$ cat src/rtl/axi_mem_slave_param_if.sv
// Bus bundle for axi_mem_slave_param: AR/R read channels and AW/W/B write
// channels with separate ID/LEN/ADDR fields. WSTRB exists only when the
// AXI_MEM_WSTRB_EN macro is defined.
interface axi_mem_slave_param_if #(
  parameter int DATA_W = 8,
  parameter int ADDR_W = 8,
  parameter int ID_W   = 4,
  parameter int LEN_W  = 4
);
  logic              ARVALID;
  logic              ARREADY;
  logic [ADDR_W-1:0] ARADDR;
  logic [LEN_W-1:0]  ARLEN;
  logic [ID_W-1:0]   ARID;
  logic              RVALID;
  logic              RREADY;
  logic [DATA_W-1:0] RDATA;
  logic [ID_W-1:0]   RID;
  logic [1:0]        RRESP;
  logic              RLAST;
  logic              AWVALID;
  logic              AWREADY;
  logic [ADDR_W-1:0] AWADDR;
  logic [ID_W-1:0]   AWID;
  logic              WVALID;
  logic              WREADY;
  logic [DATA_W-1:0] WDATA;
  logic              WLAST;
`ifdef AXI_MEM_WSTRB_EN
  logic [DATA_W/8-1:0] WSTRB;
`endif
  logic              BVALID;
  logic              BREADY;
  logic [ID_W-1:0]   BID;
  logic [1:0]        BRESP;

  modport slave (
`ifdef AXI_MEM_WSTRB_EN
    input  WSTRB,
`endif
    input  ARVALID, ARADDR, ARLEN, ARID, RREADY,
    input  AWVALID, AWADDR, AWID, WVALID, WDATA, WLAST, BREADY,
    output ARREADY, RVALID, RDATA, RID, RRESP, RLAST,
    output AWREADY, WREADY, BVALID, BID, BRESP
  );

  modport master (
`ifdef AXI_MEM_WSTRB_EN
    output WSTRB,
`endif
    output ARVALID, ARADDR, ARLEN, ARID, RREADY,
    output AWVALID, AWADDR, AWID, WVALID, WDATA, WLAST, BREADY,
    input  ARREADY, RVALID, RDATA, RID, RRESP, RLAST,
    input  AWREADY, WREADY, BVALID, BID, BRESP
  );
endinterface

$ cat src/rtl/axi_mem_slave_param.sv
// Parametrised burst memory slave with independent read and write FSMs,
// SLVERR on out-of-range beats, programmable recovery delay and a read stall
// while the reader points at the word the writer is about to write.
// Optional macro AXI_MEM_WSTRB_EN enables per-byte write strobes (WSTRB).
module axi_mem_slave_param #(
  parameter int DATA_W    = 8,
  parameter int ADDR_W    = 8,
  parameter int MEM_DEPTH = 256,
  parameter int ID_W      = 4,
  parameter int LEN_W     = 4,
  parameter int DLY_W     = 5
) (
  input  logic               clk,
  input  logic               rst,
  axi_mem_slave_param_if.slave bus,
  input  logic [DLY_W-1:0]   DELAY,
  output logic               RIDLE,
  output logic               WIDLE
);
  localparam int PTR_W = ADDR_W + 1;
  localparam logic [PTR_W-1:0] DEPTH = PTR_W'(MEM_DEPTH);

  typedef enum logic [1:0] {R_IDLE, R_DATA, R_DLY} r_state_t;
  typedef enum logic [1:0] {W_IDLE, W_DATA, W_RESP, W_DLY} w_state_t;

  logic [DATA_W-1:0] mem [MEM_DEPTH];

  r_state_t          r_state, r_nxt;
  logic              ar_rdy, rvalid, rlast;
  logic [DATA_W-1:0] rdata;
  logic [1:0]        rresp;
  logic [ID_W-1:0]   r_id;
  logic [LEN_W-1:0]  r_len, r_cnt, ld_cnt, ld_len;
  logic [PTR_W-1:0]  r_ptr, ld_ptr;
  logic [DLY_W-1:0]  r_dly;
  logic              ar_hs, r_hs, r_ld, r_fire, rd_oor;

  w_state_t          w_state, w_nxt;
  logic              aw_rdy, w_rdy, bvalid, w_err;
  logic [1:0]        bresp;
  logic [ID_W-1:0]   w_id;
  logic [PTR_W-1:0]  w_ptr;
  logic [DLY_W-1:0]  w_dly;
  logic              aw_hs, w_hs, b_hs, w_oor, w_en;

  assign bus.ARREADY = ar_rdy;
  assign bus.RVALID  = rvalid;
  assign bus.RDATA   = rdata;
  assign bus.RID     = r_id;
  assign bus.RRESP   = rresp;
  assign bus.RLAST   = rlast;
  assign bus.AWREADY = aw_rdy;
  assign bus.WREADY  = w_rdy;
  assign bus.BVALID  = bvalid;
  assign bus.BID     = w_id;
  assign bus.BRESP   = bresp;
  assign RIDLE       = (r_state == R_IDLE);
  assign WIDLE       = (w_state == W_IDLE);

  // Read next state and the pointer/count of the beat to present next
  always_comb begin
    r_nxt  = r_state;
    ar_hs  = ar_rdy && bus.ARVALID;
    r_hs   = rvalid && bus.RREADY;
    ld_ptr = r_ptr;
    ld_cnt = r_cnt;
    ld_len = r_len;
    r_ld   = 1'b0;
    case (r_state)
      R_IDLE: if (ar_hs) begin
        r_nxt  = R_DATA;
        ld_ptr = {1'b0, bus.ARADDR};
        ld_cnt = '0;
        ld_len = bus.ARLEN;
        r_ld   = 1'b1;
      end
      R_DATA: if (r_hs) begin
        if (rlast) r_nxt = (DELAY == '0) ? R_IDLE : R_DLY;
        else begin
          ld_ptr = r_ptr + 1'b1;
          ld_cnt = r_cnt + 1'b1;
          r_ld   = 1'b1;
        end
      end else if (!rvalid) begin
        r_ld = 1'b1;
      end
      R_DLY:   if (r_dly == DLY_W'(1)) r_nxt = R_IDLE;
      default: r_nxt = R_IDLE;
    endcase
    // A pending beat waits while the writer is about to fill that same word
    r_fire = r_ld && !((w_state == W_DATA) && (w_ptr == ld_ptr));
    rd_oor = (ld_ptr >= DEPTH);
  end

  // Read state register and registered AR ready
  always_ff @(posedge clk or negedge rst) begin
    if (!rst) begin
      r_state <= R_IDLE;
      ar_rdy  <= 1'b0;
    end else begin
      r_state <= r_nxt;
      ar_rdy  <= (r_nxt == R_IDLE);
    end
  end

  // Read datapath: burst bookkeeping, registered R beat, recovery counter
  always_ff @(posedge clk or negedge rst) begin
    if (!rst) begin
      rvalid <= 1'b0;
      rlast  <= 1'b0;
      rdata  <= '0;
      rresp  <= 2'b00;
      r_id   <= '0;
      r_len  <= '0;
      r_cnt  <= '0;
      r_ptr  <= '0;
      r_dly  <= '0;
    end else begin
      if (ar_hs) begin
        r_id  <= bus.ARID;
        r_len <= bus.ARLEN;
      end
      if (r_ld) begin
        r_ptr <= ld_ptr;
        r_cnt <= ld_cnt;
      end
      if (r_fire) begin
        rvalid <= 1'b1;
        rlast  <= (ld_cnt == ld_len);
        rdata  <= rd_oor ? '0 : mem[ld_ptr[ADDR_W-1:0]];
        rresp  <= rd_oor ? 2'b10 : 2'b00;
      end else if (r_hs) begin
        rvalid <= 1'b0;
        rlast  <= 1'b0;
      end
      if (r_hs && rlast && (DELAY != '0)) r_dly <= DELAY;
      else if (r_state == R_DLY)          r_dly <= r_dly - 1'b1;
    end
  end

  // Write next state and memory write enable
  always_comb begin
    w_nxt = w_state;
    aw_hs = aw_rdy && bus.AWVALID;
    w_hs  = w_rdy && bus.WVALID;
    b_hs  = bvalid && bus.BREADY;
    case (w_state)
      W_IDLE:  if (aw_hs) w_nxt = W_DATA;
      W_DATA:  if (w_hs && bus.WLAST) w_nxt = W_RESP;
      W_RESP:  if (b_hs) w_nxt = (DELAY == '0) ? W_IDLE : W_DLY;
      W_DLY:   if (w_dly == DLY_W'(1)) w_nxt = W_IDLE;
      default: w_nxt = W_IDLE;
    endcase
    w_oor = (w_ptr >= DEPTH);
    w_en  = w_hs && !w_oor;
  end

  // Write state register and registered AW/W ready and B valid
  always_ff @(posedge clk or negedge rst) begin
    if (!rst) begin
      w_state <= W_IDLE;
      aw_rdy  <= 1'b0;
      w_rdy   <= 1'b0;
      bvalid  <= 1'b0;
    end else begin
      w_state <= w_nxt;
      aw_rdy  <= (w_nxt == W_IDLE);
      w_rdy   <= (w_nxt == W_DATA);
      bvalid  <= (w_nxt == W_RESP);
    end
  end

  // Write datapath: pointer (saturating, never wraps), sticky error, response
  always_ff @(posedge clk or negedge rst) begin
    if (!rst) begin
      w_ptr <= '0;
      w_id  <= '0;
      w_err <= 1'b0;
      bresp <= 2'b00;
      w_dly <= '0;
    end else begin
      if (aw_hs) begin
        w_ptr <= {1'b0, bus.AWADDR};
        w_id  <= bus.AWID;
        w_err <= 1'b0;
      end
      if (w_hs) begin
        if (!(&w_ptr)) w_ptr <= w_ptr + 1'b1;
        if (w_oor)     w_err <= 1'b1;
        if (bus.WLAST) bresp <= (w_err || w_oor) ? 2'b10 : 2'b00;
      end
      if (b_hs && (DELAY != '0)) w_dly <= DELAY;
      else if (w_state == W_DLY) w_dly <= w_dly - 1'b1;
    end
  end

  // Memory array write port; contents are deliberately not reset
  always_ff @(posedge clk) begin
    if (w_en) begin
`ifdef AXI_MEM_WSTRB_EN
      for (int i = 0; i < DATA_W/8; i++)
        if (bus.WSTRB[i]) mem[w_ptr[ADDR_W-1:0]][i*8 +: 8] <= bus.WDATA[i*8 +: 8];
`else
      mem[w_ptr[ADDR_W-1:0]] <= bus.WDATA;
`endif
    end
  end
endmodule

$ cat src/flat_wrapper.sv
// flat-port wrapper written by rule: the top's interface ports become plain ports
module axi_mem_slave_param_flat 
#(
  parameter int DATA_W    = 8,
  parameter int ADDR_W    = 8,
  parameter int MEM_DEPTH = 256,
  parameter int ID_W      = 4,
  parameter int LEN_W     = 4,
  parameter int DLY_W     = 5
)
  (clk, rst, DELAY, RIDLE, WIDLE, bus_ARVALID, bus_ARADDR, bus_ARLEN, bus_ARID, bus_RREADY, bus_AWVALID, bus_AWADDR, bus_AWID, bus_WVALID, bus_WDATA, bus_WLAST, bus_BREADY, bus_ARREADY, bus_RVALID, bus_RDATA, bus_RID, bus_RRESP, bus_RLAST, bus_AWREADY, bus_WREADY, bus_BVALID, bus_BID, bus_BRESP);
  axi_mem_slave_param_if #(.DATA_W(DATA_W), .ADDR_W(ADDR_W), .ID_W(ID_W), .LEN_W(LEN_W)) bus_i ();
  input  logic clk;
  input  logic rst;
  input  logic [DLY_W-1:0] DELAY;
  output logic RIDLE;
  output logic WIDLE;
  input wire logic [$bits(bus_i.ARVALID)-1:0] bus_ARVALID;
  input wire logic [$bits(bus_i.ARADDR)-1:0] bus_ARADDR;
  input wire logic [$bits(bus_i.ARLEN)-1:0] bus_ARLEN;
  input wire logic [$bits(bus_i.ARID)-1:0] bus_ARID;
  input wire logic [$bits(bus_i.RREADY)-1:0] bus_RREADY;
  input wire logic [$bits(bus_i.AWVALID)-1:0] bus_AWVALID;
  input wire logic [$bits(bus_i.AWADDR)-1:0] bus_AWADDR;
  input wire logic [$bits(bus_i.AWID)-1:0] bus_AWID;
  input wire logic [$bits(bus_i.WVALID)-1:0] bus_WVALID;
  input wire logic [$bits(bus_i.WDATA)-1:0] bus_WDATA;
  input wire logic [$bits(bus_i.WLAST)-1:0] bus_WLAST;
  input wire logic [$bits(bus_i.BREADY)-1:0] bus_BREADY;
  output wire logic [$bits(bus_i.ARREADY)-1:0] bus_ARREADY;
  output wire logic [$bits(bus_i.RVALID)-1:0] bus_RVALID;
  output wire logic [$bits(bus_i.RDATA)-1:0] bus_RDATA;
  output wire logic [$bits(bus_i.RID)-1:0] bus_RID;
  output wire logic [$bits(bus_i.RRESP)-1:0] bus_RRESP;
  output wire logic [$bits(bus_i.RLAST)-1:0] bus_RLAST;
  output wire logic [$bits(bus_i.AWREADY)-1:0] bus_AWREADY;
  output wire logic [$bits(bus_i.WREADY)-1:0] bus_WREADY;
  output wire logic [$bits(bus_i.BVALID)-1:0] bus_BVALID;
  output wire logic [$bits(bus_i.BID)-1:0] bus_BID;
  output wire logic [$bits(bus_i.BRESP)-1:0] bus_BRESP;
  assign bus_i.ARVALID = bus_ARVALID;
  assign bus_i.ARADDR = bus_ARADDR;
  assign bus_i.ARLEN = bus_ARLEN;
  assign bus_i.ARID = bus_ARID;
  assign bus_i.RREADY = bus_RREADY;
  assign bus_i.AWVALID = bus_AWVALID;
  assign bus_i.AWADDR = bus_AWADDR;
  assign bus_i.AWID = bus_AWID;
  assign bus_i.WVALID = bus_WVALID;
  assign bus_i.WDATA = bus_WDATA;
  assign bus_i.WLAST = bus_WLAST;
  assign bus_i.BREADY = bus_BREADY;
  assign bus_ARREADY = bus_i.ARREADY;
  assign bus_RVALID = bus_i.RVALID;
  assign bus_RDATA = bus_i.RDATA;
  assign bus_RID = bus_i.RID;
  assign bus_RRESP = bus_i.RRESP;
  assign bus_RLAST = bus_i.RLAST;
  assign bus_AWREADY = bus_i.AWREADY;
  assign bus_WREADY = bus_i.WREADY;
  assign bus_BVALID = bus_i.BVALID;
  assign bus_BID = bus_i.BID;
  assign bus_BRESP = bus_i.BRESP;
  axi_mem_slave_param #(.DATA_W(DATA_W), .ADDR_W(ADDR_W), .MEM_DEPTH(MEM_DEPTH), .ID_W(ID_W), .LEN_W(LEN_W), .DLY_W(DLY_W)) u_core (.clk(clk), .rst(rst), .bus(bus_i), .DELAY(DELAY), .RIDLE(RIDLE), .WIDLE(WIDLE));
endmodule
$ cat config.mk
export PLATFORM = ihp-sg13g2
export DESIGN_NAME = axi_mem_slave_param_flat
export DESIGN_NICKNAME = d
export VERILOG_FILES = /design/src/rtl/axi_mem_slave_param_if.sv /design/src/rtl/axi_mem_slave_param.sv /design/src/flat_wrapper.sv
export SDC_FILE = /design/constraint.sdc
export NUM_CORES = 2
export LEC_CHECK = 0
export ABC_AREA = 1
export BUFFER_PORTS_ARGS = -buffer_cell sg13g2_buf_4
export CAP_MARGIN = 30
export CORE_UTILIZATION = 51
export DETAILED_ROUTE_END_ITERATION = 7
export PLACE_DENSITY = 0.71
export SYNTH_ARGS = -nofsm -noshare
export SYNTH_HDL_FRONTEND = slang
export SYNTH_SLANG_ARGS = --single-unit
$ cat constraint.sdc
create_clock -name clk -period 2.3 [get_ports clk]
set_input_delay 0.575 -clock clk [delete_from_list [all_inputs] [get_ports clk]]
set_output_delay 0.575 -clock clk [all_outputs]
set_load 0.1 [all_outputs]
### Word level (Yosys, flattened, before mapping)

Memories as Yosys holds them, arrays and structs flattened.
Cells that the tools add are included.

| storage, ports and cells | value |
|---|---|
| flip-flop bits (word level) | 67 |
| RAM bits | 2,048 |
| input bits | 49 |
| output and inout port bits | 28 |
| word-level logic and storage cells | 110 |
| memories | 1 |

| cells by class | value |
|---|---|
| add/sub/neg operators | 5 |
| magnitude comparators | 2 |
| equal/unequal tests | 11 |
| mux-type cells | 45 |
| reductions and logical operators | 26 |

Memory list:

| name | depth | bits a word | rd ports | clocked after memory_dff | write ports | RTL line | text |
|---|---|---|---|---|---|---|---|
| u_core.mem | 256 | 8 | 1 | 0 | 1 | axi_mem_slave_param.sv:26 | `logic [DATA_W-1:0] mem [MEM_DEPTH];` |

Operators with widths:

| cell | number |
|---|---|
| 9-bit 2-to-1 mux | 6 |
| 2-bit 2-to-1 mux | 12 |
| 4-bit 2-to-1 mux | 5 |
| 5-bit 2-to-1 mux | 4 |
| 9-bit by 1-bit adder with 9-bit output (second input constant) | 2 |
| 9-bit >= comparator (second input constant) | 2 |
| 9-bit case mux with 2 select lines | 1 |
| 1-bit logical AND | 12 |
| 1-bit 2-to-1 mux | 12 |
| 5-bit by 1-bit equality test with 1-bit output (second input constant) | 2 |
| 5-bit by 1-bit subtractor with 5-bit output (second input constant) | 2 |
| 9-bit equality test | 1 |
| 9-bit AND reduction | 1 |
| 2-bit equality test (second input constant) | 4 |
| 2-bit zero test | 4 |
| 8-bit 2-to-1 mux | 1 |
| 2-bit case mux with 4 select lines | 1 |
| 4-bit case mux with 2 select lines | 1 |
| 2-bit by 1-bit equality test with 1-bit output (second input constant) | 3 |
| 2-bit case mux with 3 select lines | 1 |
| 2-bit nonzero test | 3 |
| 5-bit zero test | 1 |
| 5-bit nonzero test | 1 |
| 4-bit by 1-bit adder with 4-bit output (second input constant) | 1 |
| other kinds (5) | 6 |

### Longest topological paths before layout

| logic depth | value |
|---|---|
| word-level depth | 9 |
| depth in mapped cells | 27 |
| depth with buffers taken out | 22 |

### Worst setup path after synthesis

No wires, ideal clock.

| path | value |
|---|---|
| path kind | input -> register |
| from | in bus_ARVALID |
| to | reg u_core.rdata[5], in the netlist u_core.bus.RDATA[5] |
| library setup time | 0.120 ns |
| data arrival time | 2.209 ns |
| required time | 2.180 ns |
| setup slack | -0.028 ns |
| stages on the path | 24 |
| buffers on the path | 8 |
| cells stage by stage | nand2_2 -> buf_4 -> nand2b_2 -> buf_8 -> inv_16 -> a22oi_1 -> buf_4 -> nor2b_2 -> buf_4 -> buf_16 -> buf_8 -> buf_8 -> buf_8 -> nand3_1 -> nand3_1 -> nand3_1 -> nand2_1 -> nand2_1 -> nand3_1 -> nand3_1 -> nand2_1 -> nand2_1 -> nand2_2 -> nand2_2 |

| between the ends | value |
|---|---|
| cells in the longest elaborated chain, start to end | 7 |
| elaborated cells between the ends (all ways) | 12 |
| those cells by class | order compare: 1; eq/ne: 1; mux: 5; reduce/logical: 4; memory: 1 |

Ends and longest elaborated chain:

| element | RTL line | text |
|---|---|---|
| start: declaration | flat_wrapper.sv:18 | `input wire logic [$bits(bus_i.ARVALID)-1:0] bus_ARVALID;` |
| 1-bit logical AND (*) | axi_mem_slave_param.sv:63 | `ar_hs = ar_rdy && bus.ARVALID;` |
| parallel branches: the longest is 6 deep, another holds memory read 256 x 8 bit | - |  |
| end signal: assignment | axi_mem_slave_param.sv:130 | `rdata <= rd_oor ? '0 : mem[ld_ptr[ADDR_W-1:0]];` |
| end: declaration | axi_mem_slave_param.sv:30 | `logic [DATA_W-1:0] rdata;` |

Mark *: on every way between the ends.
A chain may end at the register's enable or synchronous reset.

### Worst setup path after layout

| path | value |
|---|---|
| from | reg u_core.ar_rdy, in the netlist u_core.bus.ARREADY |
| to | reg u_core.rdata[1], in the netlist u_core.bus.RDATA[1] |

| between the ends | value |
|---|---|
| cells in the longest elaborated chain, start to end | 7 |
| elaborated cells between the ends (all ways) | 12 |
| those cells by class | order compare: 1; eq/ne: 1; mux: 5; reduce/logical: 4; memory: 1 |

Ends and longest elaborated chain:

| element | RTL line | text |
|---|---|---|
| start: declaration | axi_mem_slave_param.sv:29 | `logic ar_rdy, rvalid, rlast;` |
| start signal: assignment | axi_mem_slave_param.sv:102 | `ar_rdy <= (r_nxt == R_IDLE);` |
| 1-bit logical AND (*) | axi_mem_slave_param.sv:63 |  |
| parallel branches: the longest is 6 deep, another holds memory read 256 x 8 bit | - |  |

Marks and branches as above.

==> flow_summary.json <==
{
  "tns_ns": -2.38,
  "gr_layer_usage_metal4": 0.00774,
  "net_total_in_the_final_layout": 16100,
  "post_synth_and_or_nand_nor_area_fraction": 0.267,
  "setup_violations": 8,
  "p_per_area_nw_per_um2": 608,
  "syn_inst": 12600,
  "final_hold_slack_ns": 0.271,
  "vdd.ir_drop.worst_uv": 30500,
  "synth-seq-cells": 2113,
  "critical_path_arrival_ns": 2.97,
  "synth_compound_gate_area_share": 0.111,
  "clock_tree_from_tritoncts": "done",
  "cts_hold_repair.buffers": 0,
  "coreArea_um2": 382000,
  "rows": 163,
  "drc_errors": 0,
  "number_of_antenna_violations_at_the_first_check_in_global_routing": 5,
  "vias_per_cell": 5.85,
  "cts.path.max_buffers": 4,
  "gp_congestion": 0.522,
  "clkSlewWorstSetupHoldPaths_ns": 0.02,
  "grt_pass1_wl_um": 679000,
  "io-pin-count": 77,
  "total_leakage_power_uw": 10.4,
  "ys_warn_count": 1,
  "flow.area_growth_from_synthesis_pct": 22.8,
  "drt_pass1_iterations": 5,
  "worst_slack_ns": -0.331,
  "final_max_slew_viol_count": 0,
  "synth_comb_area_leader": "simple AND/OR/NAND/NOR gates",
  "globalRoute.busiestLayer": "Metal2",
  "clkSinkCount": 2113,
  "dieArea_um2": 430000,
  "final_non_filler_cell_area_um2": 242000,
  "global_route.usage.metal3": 0.220,
  "post_dp_cell_area_um2": 223000,
  "synthMuxAreaShare": 0.000830,
  "initial_util": 0.514,
  "clkLatencyLatePin_ns": 0.47,
  "overall_power_consumption_uw": 147000,
  "grtUsageTotal": 0.133,
  "route.detailed.wl_per_inst_um": 28.7,
  "number_of_hold_slack_violations_in_the_final_timing_report": 0,
  "timing.final.crit_share": 1.14,
  "final_antenna_net_count": 0,
  "period_minus_slack_ns": 2.63,
  "pre_cts_slack_ns": -1.37,
  "maxCapViolations": 0,
  "worst_slew_pin_slew_ns": 0.557,
  "ctsRootBufferMaster": "buf_16",
  "tritoncts.num_buffers": 346,
  "port_buffers": 74,
  "finalClockSkew_ns": 0.0165,
  "worst_hold_path_type": "in -> reg",
  "path_max_fanout": 8,
  "num_tap_cells": 0,
  "worstSetupEndpointType": "flop",
  "hpwl_um": 354000,
  "max_freq_mhz": 380,
  "rsz0062_at_grt": "true",
  "htree_num_levels": 6,
  "slew_headroom": 0.778,
  "synthXorXnorAreaFrac": 0.00111,
  "post_synth_num_cell_types": 37,
  "part_of_the_yosys_area_used_for_sequential_elements": 0.526,
  "dieWidth_um": 656,
  "netlist_area_um2": 197000,
  "status": "finished, violations left",
  "violations": "max-fanout violations, negative setup slack",
  "first_global_vias": 91900,
  "number_of_max_fanout_violations_in_the_final_report": 1,
  "required_ns": 2.64,
  "worst_setup_path_start_kind": "flop",
  "grt_remaining_overflow": 0,
  "fraction_of_final_layout_cells_sized_beyond_drive_strength_1": 0.119,
  "global_route.usage.metal2": 0.313,
  "drt_iter0_drc": 6538,
  "num_vias": 94000,
  "grt_start_max_net_pins": 17,
  "postRouteWirelength_um": 462000,
  "die_h_um": 656,
  "syn-mean-instance-area_um2": 15.6,
  "critical_path_class": "reg -> reg"
}
## per-layer routing
| metal | routed length [um] | up-vias | part of all wire |
|---|---|---|---|
| Metal3 | 209000 | 2928 | 0.45 |
| Metal5 | 463 | - | 0.0010 |
| Metal2 | 228000 | 42900 | 0.49 |
| Metal4 | 25100 | 33 | 0.054 |
| Metal1 | - | 48200 | - |
## logic make-up after synthesis
family,count (synthesis)
compound gates,2392
xor+xnor,15
buf+inv,1655
flops,2113
mux,9
other cells,2
simple gates,6413
## critical path, cell delays in order (launching register included)
cell and delay [ns]:
dfrbpq_2 0.19, nand2_2 0.05, nand2b_2 0.16, inv_16 0.04, a22oi_1 0.17, buf_8 0.13
buf_4 0.15, buf_1 0.24, buf_1 0.20, nand3_1 0.10, nand3_1 0.06, a21oi_1 0.15
nor3_1 0.25, nor2_1 0.09, nor2_1 0.06, nand2_1 0.09, nand3_1 0.12, nand2_2 0.08
nand2_2 0.06, nand2_1 0.07, nand2_2 0.04, nand2_2 0.03
## layout make-up
class / count / area, um^2
Fill cell: 19300 / 141000
Sequential cell: 2113 / 104000
Multi-Input combinational cell: 8829 / 75100
Timing Repair Buffer: 2415 / 29400
Clock buffer: 374 / 17000
Tie cell: 2050 / 14900
Inverter: 297 / 1660
Clock inverter: 1 / 5.44
Antenna cell: 1 / 5.44
## synthesized netlist by cell type, drive strengths merged
cell type	count	area share
nor4	6	0.00039
nor2	133	0.0050
xor2	2	0.00015
inv	297	0.0084
a221oi	2	0.00015
nor2b	65	0.0030
a21oi	166	0.0079
tielo	1	0.000037
a22oi	13	0.00072
a21o	7	0.00045
nand2	3304	0.12
and2	9	0.00042
nor3	32	0.0016
nand4	1	0.000055
tiehi	1	0.000037
buf	1358	0.085
o21ai	2204	0.10
nand2b	797	0.037
mux2	9	0.00083
dfrbpq	2113	0.53
nand3	1938	0.089
nand3b	128	0.0083
xnor2	13	0.00096
## flip-flops by register name, summed over array words and instances (netlist names)
name / count
u_core.bus.ARREADY: 1
u_core.bus.WREADY: 1
u_core.w_ptr: 9
u_core.bus.RDATA: 8
u_core.bus.RRESP: 1
u_core.w_err: 1
u_core.bus.BVALID: 1
u_core.bus.RLAST: 1
u_core.r_len: 4
u_core.r_state: 2
u_core.w_dly: 5
u_core.bus.AWREADY: 1
u_core.bus.RVALID: 1
u_core.r_ptr: 9
u_core.bus.BRESP: 1
u_core.bus.BID: 4
u_core.bus.RID: 4
u_core.r_dly: 5
u_core.r_cnt: 4
u_core.w_state: 2
u_core.mem: 2048
## per-stage QoR
stage / instances / util
final: 16100 / 0.632
after global routing: 16100 / 0.632
after CTS: 16100 / 0.631
after detailed placement: 15700 / 0.583
after global placement: 15700 / 0.583
after floorplan: 14600 / -
## power by group
part / internal (uW) / switching [uW] / total, uW
clock: 23600 / 11800 / 35400
combinational: 23200 / 32600 / 55800
sequential: 54300 / 1300 / 55600
## final timing paths
kind / startpoint / to / slack [ns] / cells past startpoint
worst max-delay path: u_core.bus.ARREADY / u_core.bus.RDATA[1] / -0.33 / 21
worst min-delay path: bus_WDATA[7] / u_core.mem[240][7] / 0.27 / 3
worst max register to register: u_core.bus.ARREADY / u_core.bus.RDATA[1] / -0.33 / 21
worst min register to register: u_core.mem[191][5] / u_core.mem[191][5] / 0.28 / 2
max in group asynchronous: rst / u_core.w_state[1] / 1.44 / 3
min in group asynchronous: rst / u_core.bus.BID[3] / 0.34 / 1
## placed cells by master (no fill, tap or decap), drive strengths merged
master | Yosys | final
nand3b | 128 | 128
nand3 | 1938 | 1938
nor2 | 133 | 133
dfrbpq | 2113 | 2113
a21o | 7 | 7
buf | 1358 | 2789
mux2 | 9 | 9
a22oi | 13 | 13
nor2b | 65 | 65
and2 | 9 | 9
nand2b | 797 | 797
xnor2 | 13 | 13
nand2 | 3304 | 3304
nand4 | 1 | 1
nor3 | 32 | 32
o21ai | 2204 | 2204
antennanp | 0 | 1
inv | 297 | 298
a221oi | 2 | 2
a21oi | 166 | 166
xor2 | 2 | 2
nor4 | 6 | 6
tiehi | 1 | 2048
tielo | 1 | 2
## repair_timing
item                       in CTS  in global routing
pin swaps                      78                 70
gates resized for setup       196                 65
setup buffers                  15                  1
setup endpoints to repair      11                 11
(Power assumes the default switching activity.)
